[config.mk]
export PLATFORM = ihp-sg13g2
export DESIGN_NAME = control_seq_flat
export DESIGN_NICKNAME = d
export VERILOG_FILES = /design/src/rtl/cpu_pkg.sv /design/src/rtl/control_seq_if.sv /design/src/rtl/control_decode.sv /design/src/rtl/control_seq.sv /design/src/flat_wrapper.sv
export SDC_FILE = /design/constraint.sdc
export NUM_CORES = 1
export LEC_CHECK = 0
export ABC_AREA = 1
export BUFFER_PORTS_ARGS = -buffer_cell sg13g2_buf_1
export CAP_MARGIN = 20
export CORE_MARGIN = 24
export CORE_UTILIZATION = 49
export DETAILED_ROUTE_END_ITERATION = 16
export PLACE_DENSITY_LB_ADDON = 0.15
export SLEW_MARGIN = 20
export SYNTH_ARGS = -nofsm -noshare
export SYNTH_HDL_FRONTEND = slang
export SYNTH_SLANG_ARGS = --single-unit
[constraint.sdc]
create_clock -name clk -period 2 [get_ports clk]
set_clock_uncertainty 0.05 [all_clocks]
set_input_delay 0.4 -clock clk [delete_from_list [all_inputs] [get_ports clk]]
set_output_delay 0.4 -clock clk [all_outputs]
set_load 0.02 [all_outputs]
[src/rtl/cpu_pkg.sv]
// rtl/cpu_pkg.sv - shared SM83 control constants, state encoding and register-field mapping
package cpu_pkg;

   // Register file indices; F (index 1) is never the target of an opcode field.
   localparam int REG_A = 0;
   localparam int REG_B = 2;
   localparam int REG_C = 3;
   localparam int REG_D = 4;
   localparam int REG_E = 5;
   localparam int REG_H = 6;
   localparam int REG_L = 7;

   localparam logic [7:0] OP_NOP   = 8'h00;
   localparam logic [7:0] OP_HALT  = 8'h76;
   localparam logic [7:0] OP_JP    = 8'hC3;
   localparam logic [2:0] FIELD_HL = 3'd6;

   typedef enum logic [3:0] {
      ST_RST_PC,
      ST_FETCH,
      ST_DECODE,
      ST_INC,
      ST_IMM,
      ST_MOV,
      ST_JP_LO,
      ST_JP_HI,
      ST_JP_LD,
      ST_HALT
   } state_t;

   typedef enum logic [2:0] {
      CLS_NOP,
      CLS_LDI,
      CLS_MOV,
      CLS_JP,
      CLS_HALT,
      CLS_ILLEGAL
   } op_class_t;

   function automatic logic [2:0] field_to_index(input logic [2:0] field);
      case (field)
         3'd0:    return 3'(REG_B);
         3'd1:    return 3'(REG_C);
         3'd2:    return 3'(REG_D);
         3'd3:    return 3'(REG_E);
         3'd4:    return 3'(REG_H);
         3'd5:    return 3'(REG_L);
         3'd7:    return 3'(REG_A);
         default: return 3'(REG_A);
      endcase
   endfunction

endpackage

[src/rtl/control_seq_if.sv]
// rtl/control_seq_if.sv - sequencer bundle: memory handshake, PC strobes, register enables, status
interface control_seq_if #(
   parameter int NUM_REGS = 8
);
   logic [7:0]          data_bus;
   logic                mem_rdy;
   logic [15:0]         addr_out;
   logic                addr_oe;
   logic                pc_oe;
   logic                pc_wr;
   logic                pc_inc_en;
   logic                mem_cs;
   logic                mem_oe;
   logic [NUM_REGS-1:0] reg_wr;
   logic [NUM_REGS-1:0] reg_oe;
   logic [7:0]          opcode_q;
   logic                illegal;
   logic                halted;
   logic                bus_err;

   modport master (
      input  data_bus, mem_rdy,
      output addr_out, addr_oe, pc_oe, pc_wr, pc_inc_en, mem_cs, mem_oe,
      output reg_wr, reg_oe, opcode_q, illegal, halted, bus_err
   );

   modport slave (
      output data_bus, mem_rdy,
      input  addr_out, addr_oe, pc_oe, pc_wr, pc_inc_en, mem_cs, mem_oe,
      input  reg_wr, reg_oe, opcode_q, illegal, halted, bus_err
   );
endinterface

[src/rtl/control_decode.sv]
// rtl/control_decode.sv - combinational opcode classifier yielding class and register indices
module control_decode
   import cpu_pkg::*;
(
   input  logic [7:0] opcode,
   output op_class_t  op_class,
   output logic [2:0] dst,
   output logic [2:0] src
);
   logic [2:0] f_dst;
   logic [2:0] f_src;

   assign f_dst = opcode[5:3];
   assign f_src = opcode[2:0];

   always_comb begin
      op_class = CLS_ILLEGAL;
      dst      = field_to_index(f_dst);
      src      = field_to_index(f_src);
      if (opcode == OP_NOP) begin
         op_class = CLS_NOP;
      end else if (opcode == OP_HALT) begin
         op_class = CLS_HALT;
      end else if (opcode == OP_JP) begin
         op_class = CLS_JP;
      end else if (opcode[7:6] == 2'b00 && f_src == FIELD_HL && f_dst != FIELD_HL) begin
         op_class = CLS_LDI;
      end else if (opcode[7:6] == 2'b01 && f_src != FIELD_HL && f_dst != FIELD_HL) begin
         op_class = CLS_MOV;
      end
   end
endmodule

[src/rtl/control_seq.sv]
// rtl/control_seq.sv - SM83 instruction sequencer: fetch/decode FSM with memory wait timeout
module control_seq
   import cpu_pkg::*;
#(
   parameter logic [15:0] RESET_VEC = 16'h0000,
   parameter int          NUM_REGS  = 8,
   parameter int          MAX_WAIT  = 15
) (
   input  logic          clk,
   input  logic          rst,
   control_seq_if.master bus
);
   localparam int              WAIT_W     = (MAX_WAIT > 0) ? $clog2(MAX_WAIT + 1) : 1;
   localparam logic [WAIT_W-1:0] WAIT_LIMIT = WAIT_W'(MAX_WAIT);

   if (NUM_REGS < 8) begin : g_bad_num_regs
      $error("control_seq: NUM_REGS must be at least 8");
   end

   state_t            state;
   state_t            state_nxt;
   state_t            ret_state;
   state_t            ret_nxt;
   logic [7:0]        opcode_q;
   logic [7:0]        lo_q;
   logic [7:0]        hi_q;
   logic [WAIT_W-1:0] wait_cnt;
   logic              bus_err_q;
   logic              rd_state;
   logic              timeout;
   op_class_t         op_class;
   logic [2:0]        dst;
   logic [2:0]        src;

   control_decode u_decode (
      .opcode   (opcode_q),
      .op_class (op_class),
      .dst      (dst),
      .src      (src)
   );

   assign rd_state = (state == ST_FETCH) || (state == ST_IMM) ||
                     (state == ST_JP_LO) || (state == ST_JP_HI);
   // Data arriving on the limit cycle still wins over the timeout.
   assign timeout  = rd_state && !bus.mem_rdy && (MAX_WAIT != 0) && (wait_cnt == WAIT_LIMIT);

   always_comb begin
      state_nxt = state;
      ret_nxt   = ret_state;
      case (state)
         ST_RST_PC: state_nxt = ST_FETCH;
         ST_FETCH: begin
            if (bus.mem_rdy)  state_nxt = ST_DECODE;
            else if (timeout) state_nxt = ST_HALT;
         end
         ST_DECODE: begin
            case (op_class)
               CLS_LDI:  begin state_nxt = ST_INC; ret_nxt = ST_IMM;   end
               CLS_MOV:  state_nxt = ST_MOV;
               CLS_JP:   begin state_nxt = ST_INC; ret_nxt = ST_JP_LO; end
               CLS_HALT: state_nxt = ST_HALT;
               default:  begin state_nxt = ST_INC; ret_nxt = ST_FETCH; end
            endcase
         end
         ST_INC: state_nxt = ret_state;
         ST_IMM: begin
            if (bus.mem_rdy) begin
               state_nxt = ST_INC;
               ret_nxt   = ST_FETCH;
            end else if (timeout) begin
               state_nxt = ST_HALT;
            end
         end
         ST_MOV: begin
            state_nxt = ST_INC;
            ret_nxt   = ST_FETCH;
         end
         ST_JP_LO: begin
            if (bus.mem_rdy) begin
               state_nxt = ST_INC;
               ret_nxt   = ST_JP_HI;
            end else if (timeout) begin
               state_nxt = ST_HALT;
            end
         end
         ST_JP_HI: begin
            if (bus.mem_rdy)  state_nxt = ST_JP_LD;
            else if (timeout) state_nxt = ST_HALT;
         end
         ST_JP_LD: state_nxt = ST_FETCH;
         ST_HALT:  state_nxt = ST_HALT;
         default:  state_nxt = ST_RST_PC;
      endcase
   end

   // Outputs come from registered state only, except the IMM write which follows mem_rdy.
   always_comb begin
      bus.addr_out  = '0;
      bus.addr_oe   = 1'b0;
      bus.pc_oe     = 1'b0;
      bus.pc_wr     = 1'b0;
      bus.pc_inc_en = 1'b0;
      bus.mem_cs    = 1'b0;
      bus.mem_oe    = 1'b0;
      bus.reg_wr    = '0;
      bus.reg_oe    = '0;
      bus.illegal   = 1'b0;
      bus.halted    = 1'b0;
      if (!rst) begin
         if (rd_state) begin
            bus.pc_oe  = 1'b1;
            bus.mem_cs = 1'b1;
            bus.mem_oe = 1'b1;
         end
         case (state)
            ST_RST_PC: begin
               bus.addr_out = RESET_VEC;
               bus.addr_oe  = 1'b1;
               bus.pc_wr    = 1'b1;
            end
            ST_DECODE: bus.illegal   = (op_class == CLS_ILLEGAL);
            ST_INC:    bus.pc_inc_en = 1'b1;
            ST_IMM:    bus.reg_wr    = NUM_REGS'(bus.mem_rdy) << dst;
            ST_MOV: begin
               bus.reg_oe = NUM_REGS'(1) << src;
               bus.reg_wr = NUM_REGS'(1) << dst;
            end
            ST_JP_LD: begin
               bus.addr_out = {hi_q, lo_q};
               bus.addr_oe  = 1'b1;
               bus.pc_wr    = 1'b1;
            end
            ST_HALT:  bus.halted = 1'b1;
            default:  ;
         endcase
      end
   end

   assign bus.opcode_q = opcode_q;
   assign bus.bus_err  = bus_err_q;

   always_ff @(posedge clk or posedge rst) begin
      if (rst) begin
         state     <= ST_RST_PC;
         ret_state <= ST_RST_PC;
         opcode_q  <= '0;
         lo_q      <= '0;
         hi_q      <= '0;
         wait_cnt  <= '0;
         bus_err_q <= 1'b0;
      end else begin
         state     <= state_nxt;
         ret_state <= ret_nxt;
         if (state_nxt != state) begin
            wait_cnt <= '0;
         end else if (rd_state) begin
            wait_cnt <= wait_cnt + 1'b1;
         end
         if (bus.mem_rdy) begin
            case (state)
               ST_FETCH: opcode_q <= bus.data_bus;
               ST_JP_LO: lo_q     <= bus.data_bus;
               ST_JP_HI: hi_q     <= bus.data_bus;
               default:  ;
            endcase
         end
         if (timeout) begin
            bus_err_q <= 1'b1;
         end
      end
   end
endmodule

[src/flat_wrapper.sv]
// flat-port wrapper written by rule: the top's interface ports become plain ports
module control_seq_flat import cpu_pkg::*;
#(
   parameter logic [15:0] RESET_VEC = 16'h0000,
   parameter int          NUM_REGS  = 8,
   parameter int          MAX_WAIT  = 15
)
  (clk, rst, bus_data_bus, bus_mem_rdy, bus_addr_out, bus_addr_oe, bus_pc_oe, bus_pc_wr, bus_pc_inc_en, bus_mem_cs, bus_mem_oe, bus_reg_wr, bus_reg_oe, bus_opcode_q, bus_illegal, bus_halted, bus_bus_err);
  control_seq_if #(.NUM_REGS(NUM_REGS)) bus_i ();
  input  logic clk;
  input  logic rst;
  input wire logic [$bits(bus_i.data_bus)-1:0] bus_data_bus;
  input wire logic [$bits(bus_i.mem_rdy)-1:0] bus_mem_rdy;
  output wire logic [$bits(bus_i.addr_out)-1:0] bus_addr_out;
  output wire logic [$bits(bus_i.addr_oe)-1:0] bus_addr_oe;
  output wire logic [$bits(bus_i.pc_oe)-1:0] bus_pc_oe;
  output wire logic [$bits(bus_i.pc_wr)-1:0] bus_pc_wr;
  output wire logic [$bits(bus_i.pc_inc_en)-1:0] bus_pc_inc_en;
  output wire logic [$bits(bus_i.mem_cs)-1:0] bus_mem_cs;
  output wire logic [$bits(bus_i.mem_oe)-1:0] bus_mem_oe;
  output wire logic [$bits(bus_i.reg_wr)-1:0] bus_reg_wr;
  output wire logic [$bits(bus_i.reg_oe)-1:0] bus_reg_oe;
  output wire logic [$bits(bus_i.opcode_q)-1:0] bus_opcode_q;
  output wire logic [$bits(bus_i.illegal)-1:0] bus_illegal;
  output wire logic [$bits(bus_i.halted)-1:0] bus_halted;
  output wire logic [$bits(bus_i.bus_err)-1:0] bus_bus_err;
  assign bus_i.data_bus = bus_data_bus;
  assign bus_i.mem_rdy = bus_mem_rdy;
  assign bus_addr_out = bus_i.addr_out;
  assign bus_addr_oe = bus_i.addr_oe;
  assign bus_pc_oe = bus_i.pc_oe;
  assign bus_pc_wr = bus_i.pc_wr;
  assign bus_pc_inc_en = bus_i.pc_inc_en;
  assign bus_mem_cs = bus_i.mem_cs;
  assign bus_mem_oe = bus_i.mem_oe;
  assign bus_reg_wr = bus_i.reg_wr;
  assign bus_reg_oe = bus_i.reg_oe;
  assign bus_opcode_q = bus_i.opcode_q;
  assign bus_illegal = bus_i.illegal;
  assign bus_halted = bus_i.halted;
  assign bus_bus_err = bus_i.bus_err;
  control_seq #(.RESET_VEC(RESET_VEC), .NUM_REGS(NUM_REGS), .MAX_WAIT(MAX_WAIT)) u_core (.clk(clk), .rst(rst), .bus(bus_i));
endmodule
==> impl_metrics.env, run 1 <==
export IMPL_status="complete, no violations"
export IMPL_layout_area_overhead_vs_synth_pct=15.0
export IMPL_sequential_cell_area_fraction_in_the_yosys_report_pct=46.8
export IMPL_hold_path_startpoint="u_core.bus.bus_err"
export IMPL_fillers=425
export IMPL_number_of_buffers_added_on_ports=57
export IMPL_worst_setup_path_end_kind="output pin"
export IMPL_cts_hold_buf=0
export IMPL_die_h_um=136
export IMPL_cts_inserted_buffers=9
export IMPL_synthesis_area_per_instance_um2=13.5
export IMPL_startpoint_type="flip-flop"
export IMPL_path_clk_slew_ns=0.05
export IMPL_worst_r2r_endpoint="u_core.bus.opcode_q[2]"
export IMPL_finish_cell_count_without_fillers=353
export IMPL_total_overflow_reported_by_the_global_router=0
export IMPL_tightestPinTransition_ns=0.304
export IMPL_final_layout_size_suffix_gt1_share_pct=4.82
export IMPL_cts_sinks=36
export IMPL_detail_route_iter0_violations=136
export IMPL_number_of_max_fanout_violations_in_the_final_report=0
export IMPL_rr_startpoint="u_core.state[0]"
export IMPL_antenna_violating_nets_post_route=0
export IMPL_design_die_area_um2=18400
export IMPL_total_leakage_power_nw=198
export IMPL_min_path_type="reg2reg"
export IMPL_critical_path_max_stage_delay_ns=0.23
export IMPL_finalMaxSlewViolations=0
export IMPL_grt_use_total_pct=6.11
export IMPL_setup_total_negative_slack_ns=0
export IMPL_place_detailed_hpwl_um=6620
export IMPL_nNetsFinal=362
export IMPL_crit_path_frequent_cell="inv_1"
export IMPL_drt_wirelength_per_cell_um=22.7
export IMPL_final_hold_viol_count=0
export IMPL_worst_path_max_fanout=6
export IMPL_post_place_cells=340
export IMPL_die_w_um=136
export IMPL_number_of_global_route_vias_before_repair=2061
export IMPL_starting_utilization_of_the_core_area_pct=51.8
export IMPL_max_slew_margin_rel_pct=87.9
export IMPL_yosysWarnings=1
export IMPL_worstHoldPathCells=1
export IMPL_ys_dominant_reg_cell="dfrbpq_1"
export IMPL_yosysUniqueCellTypes=24
export IMPL_post_route_drc_count=0
export IMPL_grt_antenna_before_repair=0
export IMPL_worst_slack_setup_final_ns=0.177
export IMPL_vdd_drop_max_mv=5.95
export IMPL_cp_data_required_time_ns=1.55
export IMPL_timing_worst_setup_path_type="reg2out"
export IMPL_tritoncts_clock_tree="built"
export IMPL_drt_pass1_iterations=4
export IMPL_critical_path_slowest_cell="dfrbpq_1"
export IMPL_data_arrival_time_at_the_worst_slack_endpoint_ns=1.37
export IMPL_placement_rows=22
export IMPL_routed_via_count=1984
export IMPL_htree_levels=3
export IMPL_clk_path_buf_depth=2
export IMPL_fin_total_pwr_mw=2.91
export IMPL_io_pin_count=60
export IMPL_replace_congestion=0.521
export IMPL_syn_instance_count=278
export IMPL_final_period_utilization_pct=91.2
export IMPL_max_freq_mhz=548
export IMPL_whs_endpoint="u_core.bus.bus_err"
export IMPL_timing_critical_path_cells="inv_1 -> nand2_1 -> nor2_2 -> nand2_2 -> inv_1 -> nand3_1 -> nor3_1 -> buf_1"
export IMPL_grt_max_degree=9
export IMPL_power_density_nw_per_um2=671
export IMPL_r2r_slack_ns=0.45
export IMPL_grt_first_pass_wirelength_um=12500
export IMPL_final_min_clock_period_ns=1.82
export IMPL_setup_repair_after_global_routing_missed_its_margin="no"
export IMPL_clockRootBuffer="buf_4"
export IMPL_r2r_cells=7
export IMPL_routed_wirelength_um=8010
export IMPL_via_per_inst=5.62
export IMPL_synth_seq_cells=36
export IMPL_num_antenna_cells=0
export IMPL_cap_viol_max_count=0
export IMPL_core_area_um2=7260
export IMPL_worstSkewPairLatency_ns=0.23
export IMPL_synthesis_area_um2=3770
export IMPL_dpl_worst_slack_ns=0.300
export IMPL_inserted_tap_cell_count=0
export IMPL_setup_violations=0
[layout by cell type (no fill, tap or decap)]
| cell type | count |
|---|---|
| nor2b_1 | 29 |
| nand2_1 | 63 |
| nand3_1 | 20 |
| dfrbpq_1 | 36 |
| o21ai_1 | 28 |
| and2_1 | 1 |
| nand2_2 | 3 |
| nor2_2 | 2 |
| xor2_1 | 1 |
| nand3b_1 | 3 |
| nor3_1 | 9 |
| a21oi_1 | 4 |
| inv_2 | 2 |
| xnor2_1 | 1 |
| buf_2 | 1 |
| nand2b_1 | 3 |
| buf_1 | 71 |
| tielo | 2 |
| nor4_1 | 6 |
| nor2_1 | 21 |
| a22oi_1 | 3 |
| inv_1 | 33 |
| or2_1 | 1 |
| a21o_1 | 1 |
| buf_4 | 9 |
[cells in the mapped netlist, types with 2 or more instances]
cell type | n | area, µm²
nand2b_1 | 3 | 27.2
nand2_1 | 64 | 464
nand3_1 | 20 | 181
o21ai_1 | 28 | 254
nor2_1 | 22 | 160
inv_1 | 30 | 163
dfrbpq_1 | 36 | 1760
a21oi_1 | 4 | 36.3
nor2b_1 | 29 | 263
a22oi_1 | 3 | 32.5
nand2_2 | 2 | 21.8
nor3_1 | 9 | 81.6
nand3b_1 | 3 | 38.1
buf_1 | 8 | 58.1
buf_8 | 3 | 70.8
nor4_1 | 6 | 65.3
[cell type report]
class | instances | area [µm²] | area share, %
multi-input combinational | 199 | 1700 | 39.3
timing repair buffer | 72 | 524 | 12.1
sequential | 36 | 1760 | 40.7
clock inverter | 4 | 21.8 | 0.503
clock buffer | 9 | 131 | 3.02
tie | 2 | 14.5 | 0.335
inverter | 31 | 172 | 3.98
[registers in the layout, indices dropped and copies added (netlist names)]
register             cells
u_core.bus.opcode_q      8
u_core.ret_state         3
u_core.hi_q              8
u_core.state             4
u_core.bus.bus_err       1
u_core.wait_cnt          4
u_core.lo_q              8
[per-layer routing]
metal | track usage (%) | vias up | routed length, µm
Metal5 | 0 | - | 6
Metal4 | 0 | 2 | 186
Metal3 | 10.6 | 47 | 4000
Metal2 | 14.2 | 874 | 3810
Metal1 | - | 1061 | -
[report_power, final]
part	internal, mW	switching [mW]
Clock	0.171	0.169
Combinational	0.393	0.621
Sequential	1.40	0.154
[worst max path at each step]
stage,startpoint,end,slack (ns)
finish,u_core.state[3],bus_reg_oe[4],0.18
global route,u_core.state[3],bus_reg_wr[3],0.04
CTS,u_core.state[3],bus_reg_oe[4],0.10
detailed placement,rst,bus_reg_oe[4],0.30
global placement,rst,bus_reg_oe[3],0.34
floorplan,rst,bus_reg_oe[7],0.20
[critical path, delay by kind of cell, from the launching register on]
family,cells,cell delay (ns)
simple gates,5,0.62
buf+inv,3,0.30
flops,1,0.23
[cell families after synthesis]
| group | synth area share (%) |
|---|---|
| other cells | 0.193 |
| xor+xnor | 0.771 |
| compound gates | 8.91 |
| flops | 46.8 |
| buf+inv | 7.95 |
| simple gates | 35.4 |
[per-stage QoR]
stage / instance area, µm² / hold slack [ns] / util [%]
after global routing: 4330 / 0.258 / 59.6
after CTS: 4320 / 0.243 / 59.5
after detailed placement: 4170 / 0.231 / 57.4
final: 4330 / 0.237 / 59.6
after floorplan: 3780 / 0.216 / -
after global placement: 4170 / 0.226 / 57.4
[timing repair]
action / CTS / global route
setup buffers: 0 / 0
hold endpoints to repair: 0 / 0
gates resized for setup: 0 / 2
setup endpoints to repair: 0 / 5
(Power assumes the default switching activity.)
==> run 2, diff against run 1 <==
--- a/config.mk
+++ b/config.mk
@@ -11,6 +11,7 @@
 export CORE_MARGIN = 24
 export CORE_UTILIZATION = 49
 export DETAILED_ROUTE_END_ITERATION = 16
+export GPL_TIMING_DRIVEN = 0
 export PLACE_DENSITY_LB_ADDON = 0.15
 export SLEW_MARGIN = 20
 export SYNTH_ARGS = -nofsm -noshare
==> constraint.sdc (replaced) <==
create_clock -name clk -period 1.6 [get_ports clk]
set_clock_uncertainty 0.05 [all_clocks]
set_input_delay 0.32 -clock clk [delete_from_list [all_inputs] [get_ports clk]]
set_output_delay 0.32 -clock clk [all_outputs]
set_load 0.02 [all_outputs]
==> run 2 against run 1 <==
  * Worst setup slack lost 0.12 ns
  * Clock power rose by 25%
  * Sequential share of layout area is 4.1 points lower
  * Clock-buffer cell count unchanged
  * Cell count increased by 9.9%
  * Die area unchanged
  * Critical path depth rose by 1
  * Wire length increased by 9.2%
  * Critical path type unchanged
  * Highest routed layer is now Metal4
==> impl_metrics.env, run 2 (synthesis gave the netlist of run 1 again) <==
export IMPL_starting_utilization_of_the_core_area_pct=51.8
export IMPL_setup_total_negative_slack_ns=0
export IMPL_data_arrival_time_at_the_worst_slack_endpoint_ns=1.17
export IMPL_final_layout_size_suffix_gt1_share_pct=18.3
export IMPL_num_antenna_cells=0
export IMPL_fin_total_pwr_mw=3.96
export IMPL_cts_inserted_buffers=9
export IMPL_worstHoldPathCells=1
export IMPL_total_leakage_power_nw=175
export IMPL_total_overflow_reported_by_the_global_router=0
export IMPL_layout_area_overhead_vs_synth_pct=28.6
export IMPL_nNetsFinal=397
export IMPL_grt_max_degree=9
export IMPL_grt_first_pass_wirelength_um=13000
export IMPL_grt_antenna_before_repair=0
export IMPL_finish_cell_count_without_fillers=388
export IMPL_place_detailed_hpwl_um=6670
export IMPL_max_slew_margin_rel_pct=90.1
export IMPL_htree_levels=3
export IMPL_layout_cells_most_common="buf_1"
export IMPL_post_route_drc_count=0
export IMPL_tritoncts_clock_tree="built"
export IMPL_number_of_max_fanout_violations_in_the_final_report=0
export IMPL_core_area_um2=7260
export IMPL_layout_common_cells="78 x buf_1, 57 x nand2_1, 31 x inv_1, 30 x dfrbpq_1, 28 x o21ai_1"
export IMPL_setup_repair_after_global_routing_missed_its_margin="yes"
export IMPL_inserted_tap_cell_count=0
export IMPL_timing_worst_setup_path_type="reg2out"
export IMPL_r2r_cells=12
export IMPL_design_die_area_um2=18400
export IMPL_placement_rows=22
export IMPL_antenna_violating_nets_post_route=0
export IMPL_drt_wirelength_per_cell_um=22.5
export IMPL_status="complete, no violations"
export IMPL_clockRootBuffer="buf_4"
export IMPL_worst_hold_slack_ns=0.231
export IMPL_cts_hold_buf=0
export IMPL_path_clk_slew_ns=0.05
export IMPL_top_regs="u_core.bus.opcode_q: 8 flops, u_core.hi_q: 8 flops, u_core.lo_q: 8 flops"
export IMPL_grt_use_total_pct=6.51
export IMPL_worstSkewPairLatency_ns=0.23
export IMPL_setup_violations=0
export IMPL_tightestPinTransition_ns=0.249
export IMPL_finalMaxSlewViolations=0
export IMPL_final_hold_viol_count=0
export IMPL_power_density_nw_per_um2=817
export IMPL_number_of_global_route_vias_before_repair=2024
export IMPL_vdd_drop_max_mv=6.39
export IMPL_max_freq_mhz=649
export IMPL_die_h_um=136
export IMPL_cap_viol_max_count=0
export IMPL_replace_congestion=0.466
export IMPL_detail_route_iter0_violations=134
export IMPL_worst_path_max_fanout=4
export IMPL_startpoint_type="flip-flop"
export IMPL_final_min_clock_period_ns=1.54
export IMPL_cts_sinks=36
export IMPL_via_per_inst=5.44
export IMPL_final_period_utilization_pct=96.2
export IMPL_number_of_buffers_added_on_ports=57
export IMPL_cp_data_required_time_ns=1.23
export IMPL_min_path_type="reg2reg"
export IMPL_io_pin_count=60
export IMPL_drt_pass1_iterations=4
export IMPL_routed_via_count=2112
export IMPL_clk_path_buf_depth=2
export IMPL_routed_wirelength_um=8750
export IMPL_worst_setup_path_end_kind="output pin"
export IMPL_post_place_cells=349
export IMPL_fillers=386
export IMPL_die_w_um=136
run 2: power breakdown:
group	switching (mW)	internal, mW	total [mW]
registers	0.191	1.76	1.95
logic	0.873	0.707	1.58
clock network	0.211	0.213	0.424
run 2: metal layers:
layer	routed length, µm	vias up	GRT usage [%]
Metal2	5050	924	17.4
Metal1	-	1131	-
Metal3	3370	57	9.52
Metal4	333	0	0
Metal5	0	-	0
run 2: final cells by class:
cell class,instances,area [µm²],share of cell area (%)
plain buffers,11,131,2.70
clock buffers,9,131,2.70
clock inverters,4,21.8,0.449
inverters,31,180,3.71
multi-input cells,199,1810,37.3
flip-flops and latches,36,1770,36.6
tie cells,2,14.5,0.300
repair buffers,96,787,16.3
run 2: worst max-delay path, stage by stage (launching register included):
cell      delay, ns
dfrbpq_2       0.20
inv_2          0.05
nand2_2        0.07
nor2_2         0.10
nand2_2        0.08
inv_1          0.05
nand3_1        0.07
buf_4          0.10
nor3_2         0.09
buf_2          0.13
run 2: worst paths after layout:
kind                                     from  slack (ns)            endpoint
hold / removal             u_core.bus.bus_err        0.23  u_core.bus.bus_err
hold reg to reg            u_core.bus.bus_err        0.23  u_core.bus.bus_err
min in group asynchronous                 rst        0.44     u_core.state[0]
max in group asynchronous                 rst        0.63      u_core.lo_q[4]
setup / recovery              u_core.state[3]        0.06       bus_reg_oe[4]
setup reg to reg              u_core.state[0]        0.10  u_core.wait_cnt[2]
run 2: timing repair:
| action | 4_1_cts | 5_1_grt |
|---|---|---|
| pin swaps | 6 | 9 |
| gates resized for setup | 26 | 31 |
| endpoints found under the hold margin | 0 | 0 |
| endpoints found under the setup margin | 40 | 56 |
| setup buffers | 11 | 16 |
run 2: through the flow:
stage	utilization, %	instance area [µm²]	setup WS (ns)
finish	66.7	4840	0.0603
global route	66.7	4840	-0.0349
floorplan	-	3790	0.147
global placement	57.9	4200	-0.155
CTS	63.2	4590	0.00292
detailed placement	59.2	4300	-0.301
==> run 3, diff against run 2 <==
--- a/config.mk
+++ b/config.mk
@@ -9,7 +9,7 @@
 export BUFFER_PORTS_ARGS = -buffer_cell sg13g2_buf_1
 export CAP_MARGIN = 20
 export CORE_MARGIN = 24
-export CORE_UTILIZATION = 49
+export CORE_UTILIZATION = 30
 export DETAILED_ROUTE_END_ITERATION = 16
 export GPL_TIMING_DRIVEN = 0
 export PLACE_DENSITY_LB_ADDON = 0.15
==> run 3 against run 2 <==
  * Worst hold slack gained 0.0014 ns
  * Clock power grew 3%
  * First-iteration DRC count shrank 11%
  * Wire length grew 12%
  * Register-to-register slack is essentially flat
  * Die area grew 39%
  * Maximum frequency shrank 0.31%
  * Critical path depth is the same
  * Final area grew 2.5%
  * Combinational power is essentially flat
  * Global-route usage shrank 1.4 points
  * Highest routed layer unchanged
==> impl_metrics.env, run 3 (synthesis gave the netlist of run 1 again) <==
export IMPL_io_pin_count=60
export IMPL_top_regs="u_core.bus.opcode_q: 8 flops, u_core.hi_q: 8 flops, u_core.lo_q: 8 flops"
export IMPL_die_w_um=160
export IMPL_finalMaxSlewViolations=0
export IMPL_design_die_area_um2=25600
export IMPL_power_density_nw_per_um2=803
export IMPL_starting_utilization_of_the_core_area_pct=31.8
export IMPL_setup_violations=0
export IMPL_register_area_um2=1770
export IMPL_pwr_share_clk_pct=10.9
export IMPL_grt_use_total_pct=5.12
export IMPL_path_clk_slew_ns=0.04
export IMPL_grt_first_pass_wirelength_um=14600
export IMPL_replace_congestion=0.502
export IMPL_number_of_global_route_vias_before_repair=2192
export IMPL_internal_power_mw=2.68
export IMPL_nNetsFinal=403
export IMPL_inserted_tap_cell_count=0
export IMPL_final_period_utilization_pct=96.5
export IMPL_drt_wirelength_per_cell_um=24.9
export IMPL_worst_setup_path_end_kind="output pin"
export IMPL_final_min_clock_period_ns=1.54
export IMPL_drt_pass1_iterations=4
export IMPL_number_of_max_fanout_violations_in_the_final_report=0
export IMPL_layout_cells_most_common="buf_1"
export IMPL_setup_total_negative_slack_ns=0
export IMPL_grt_max_degree=9
export IMPL_cap_viol_max_count=0
export IMPL_status="complete, no violations"
export IMPL_final_layout_size_suffix_gt1_share_pct=24.1
export IMPL_detail_route_iter0_violations=119
export IMPL_share_comb_of_total_power_pct=40.1
export IMPL_multiInputGateArea_um2=1840
export IMPL_timing_worst_setup_path_type="reg2out"
export IMPL_via_per_inst=5.38
export IMPL_grt_antenna_before_repair=0
export IMPL_data_arrival_time_at_the_worst_slack_endpoint_ns=1.17
export IMPL_total_overflow_reported_by_the_global_router=0
export IMPL_num_antenna_cells=0
export IMPL_place_detailed_hpwl_um=7580
export IMPL_startpoint_type="flip-flop"
export IMPL_max_freq_mhz=647
export IMPL_layout_common_cells="70 x buf_1, 56 x nand2_1, 35 x buf_2, 30 x inv_1, 30 x dfrbpq_1"
export IMPL_net_switching_power_mw=1.31
export IMPL_layout_area_overhead_vs_synth_pct=31.8
export IMPL_fin_total_pwr_mw=3.99
export IMPL_power_switching_share_pct=32.8
export IMPL_placement_rows=28
export IMPL_tightestPinTransition_ns=0.233
export IMPL_rr_startpoint="u_core.state[0]"
export IMPL_antenna_violating_nets_post_route=0
export IMPL_tritoncts_clock_tree="built"
export IMPL_die_h_um=160
export IMPL_cts_sinks=36
export IMPL_cp_data_required_time_ns=1.23
export IMPL_p_seq_share_pct=49.0
export IMPL_cts_inserted_buffers=9
export IMPL_routed_via_count=2120
export IMPL_worst_path_max_fanout=5
export IMPL_hold_path_startpoint="u_core.bus.bus_err"
export IMPL_total_leakage_power_nw=443
export IMPL_max_slew_margin_rel_pct=90.7
export IMPL_clockRootBuffer="buf_4"
export IMPL_fillers=794
export IMPL_final_hold_viol_count=0
export IMPL_number_of_buffers_added_on_ports=57
export IMPL_timing_critical_path_from="u_core.state[3]"
export IMPL_htree_levels=3
export IMPL_worstSkewPairLatency_ns=0.23
export IMPL_post_route_drc_count=0
export IMPL_routed_wirelength_um=9820
export IMPL_min_path_type="reg2reg"
export IMPL_clk_path_buf_depth=2
export IMPL_core_area_um2=11800
export IMPL_setup_repair_after_global_routing_missed_its_margin="yes"
export IMPL_vdd_drop_max_mv=17.8
==> run 3: cell count changes in the layout (fill, tap and decap cells not counted), moves of 2 or more <==
cell	delta
nor2b_2	+6
buf_2	+14
nor2b_1	-6
nor3_1	-2
nor3_2	+2
buf_1	-8
==> run 3: cell type report <==
type / count / share of cell area (%)
plain buffers: 11 / 2.63
clock buffers: 9 / 2.63
inverters: 31 / 3.73
tie cells: 2 / 0.292
clock inverters: 4 / 0.438
repair buffers: 102 / 17.4
multi-input cells: 199 / 37.1
flip-flops and latches: 36 / 35.7
==> run 3: critical path, cell delays in order (launching register included) <==
cell and delay, ns:
dfrbpq_2 0.22, inv_4 0.04, nand2_2 0.06, nor2_2 0.09
nand2_2 0.07, inv_2 0.04, nand3_1 0.10, buf_1 0.10
nor3_2 0.10, buf_2 0.12
==> run 3: through the flow <==
step | cells | utilization (%) | instance area [µm²] | setup WS, ns | hold WS [ns]
after floorplan | 279 | - | 3790 | 0.147 | 0.216
after global placement | 336 | 35.5 | 4200 | -0.368 | 0.225
after detailed placement | 348 | 36.3 | 4290 | -0.367 | 0.226
after CTS | 377 | 39.6 | 4680 | 0.00785 | 0.238
after global routing | 394 | 42.0 | 4970 | -0.0693 | 0.238
final | 394 | 42.0 | 4970 | 0.0556 | 0.232
==> run 3: worst paths after layout <==
| check | end | depth (start not counted) | slack (ns) |
|---|---|---|---|
| min | u_core.bus.bus_err | 1 | 0.23 |
| max reg2reg | u_core.bus.opcode_q[7] | 11 | 0.10 |
| max in group asynchronous | u_core.bus.opcode_q[3] | 4 | 0.70 |
| min reg2reg | u_core.bus.bus_err | 1 | 0.23 |
| min in group asynchronous | u_core.state[2] | 3 | 0.46 |
| max | bus_reg_oe[4] | 9 | 0.06 |
==> run 3: repair_timing <==
action                     CTS  global route
setup endpoints to repair   52            51
setup buffers               16            17
gates resized for setup     45            40
hold buffers                 0             0
pin swaps                    3            13
==> run 3: per-layer routing <==
layer / up-vias / wire length (µm) / global-route usage (%)
Metal5: - / 0 / 0
Metal3: 29 / 4510 / 8.68
Metal4: 0 / 121 / 0
Metal1: 1146 / - / -
Metal2: 945 / 5190 / 12.1
==> run 3: power groups by stage <==
stage                     clock network (mW)  logic (mW)  registers (mW)
final                                  0.435        1.60            1.95
after global routing                   0.487        1.78            1.99
after CTS                              0.449        1.48            1.94
after detailed placement                   0        1.37            1.95
after global placement                     0        1.33            1.96
after floorplan                            0       0.988            1.96
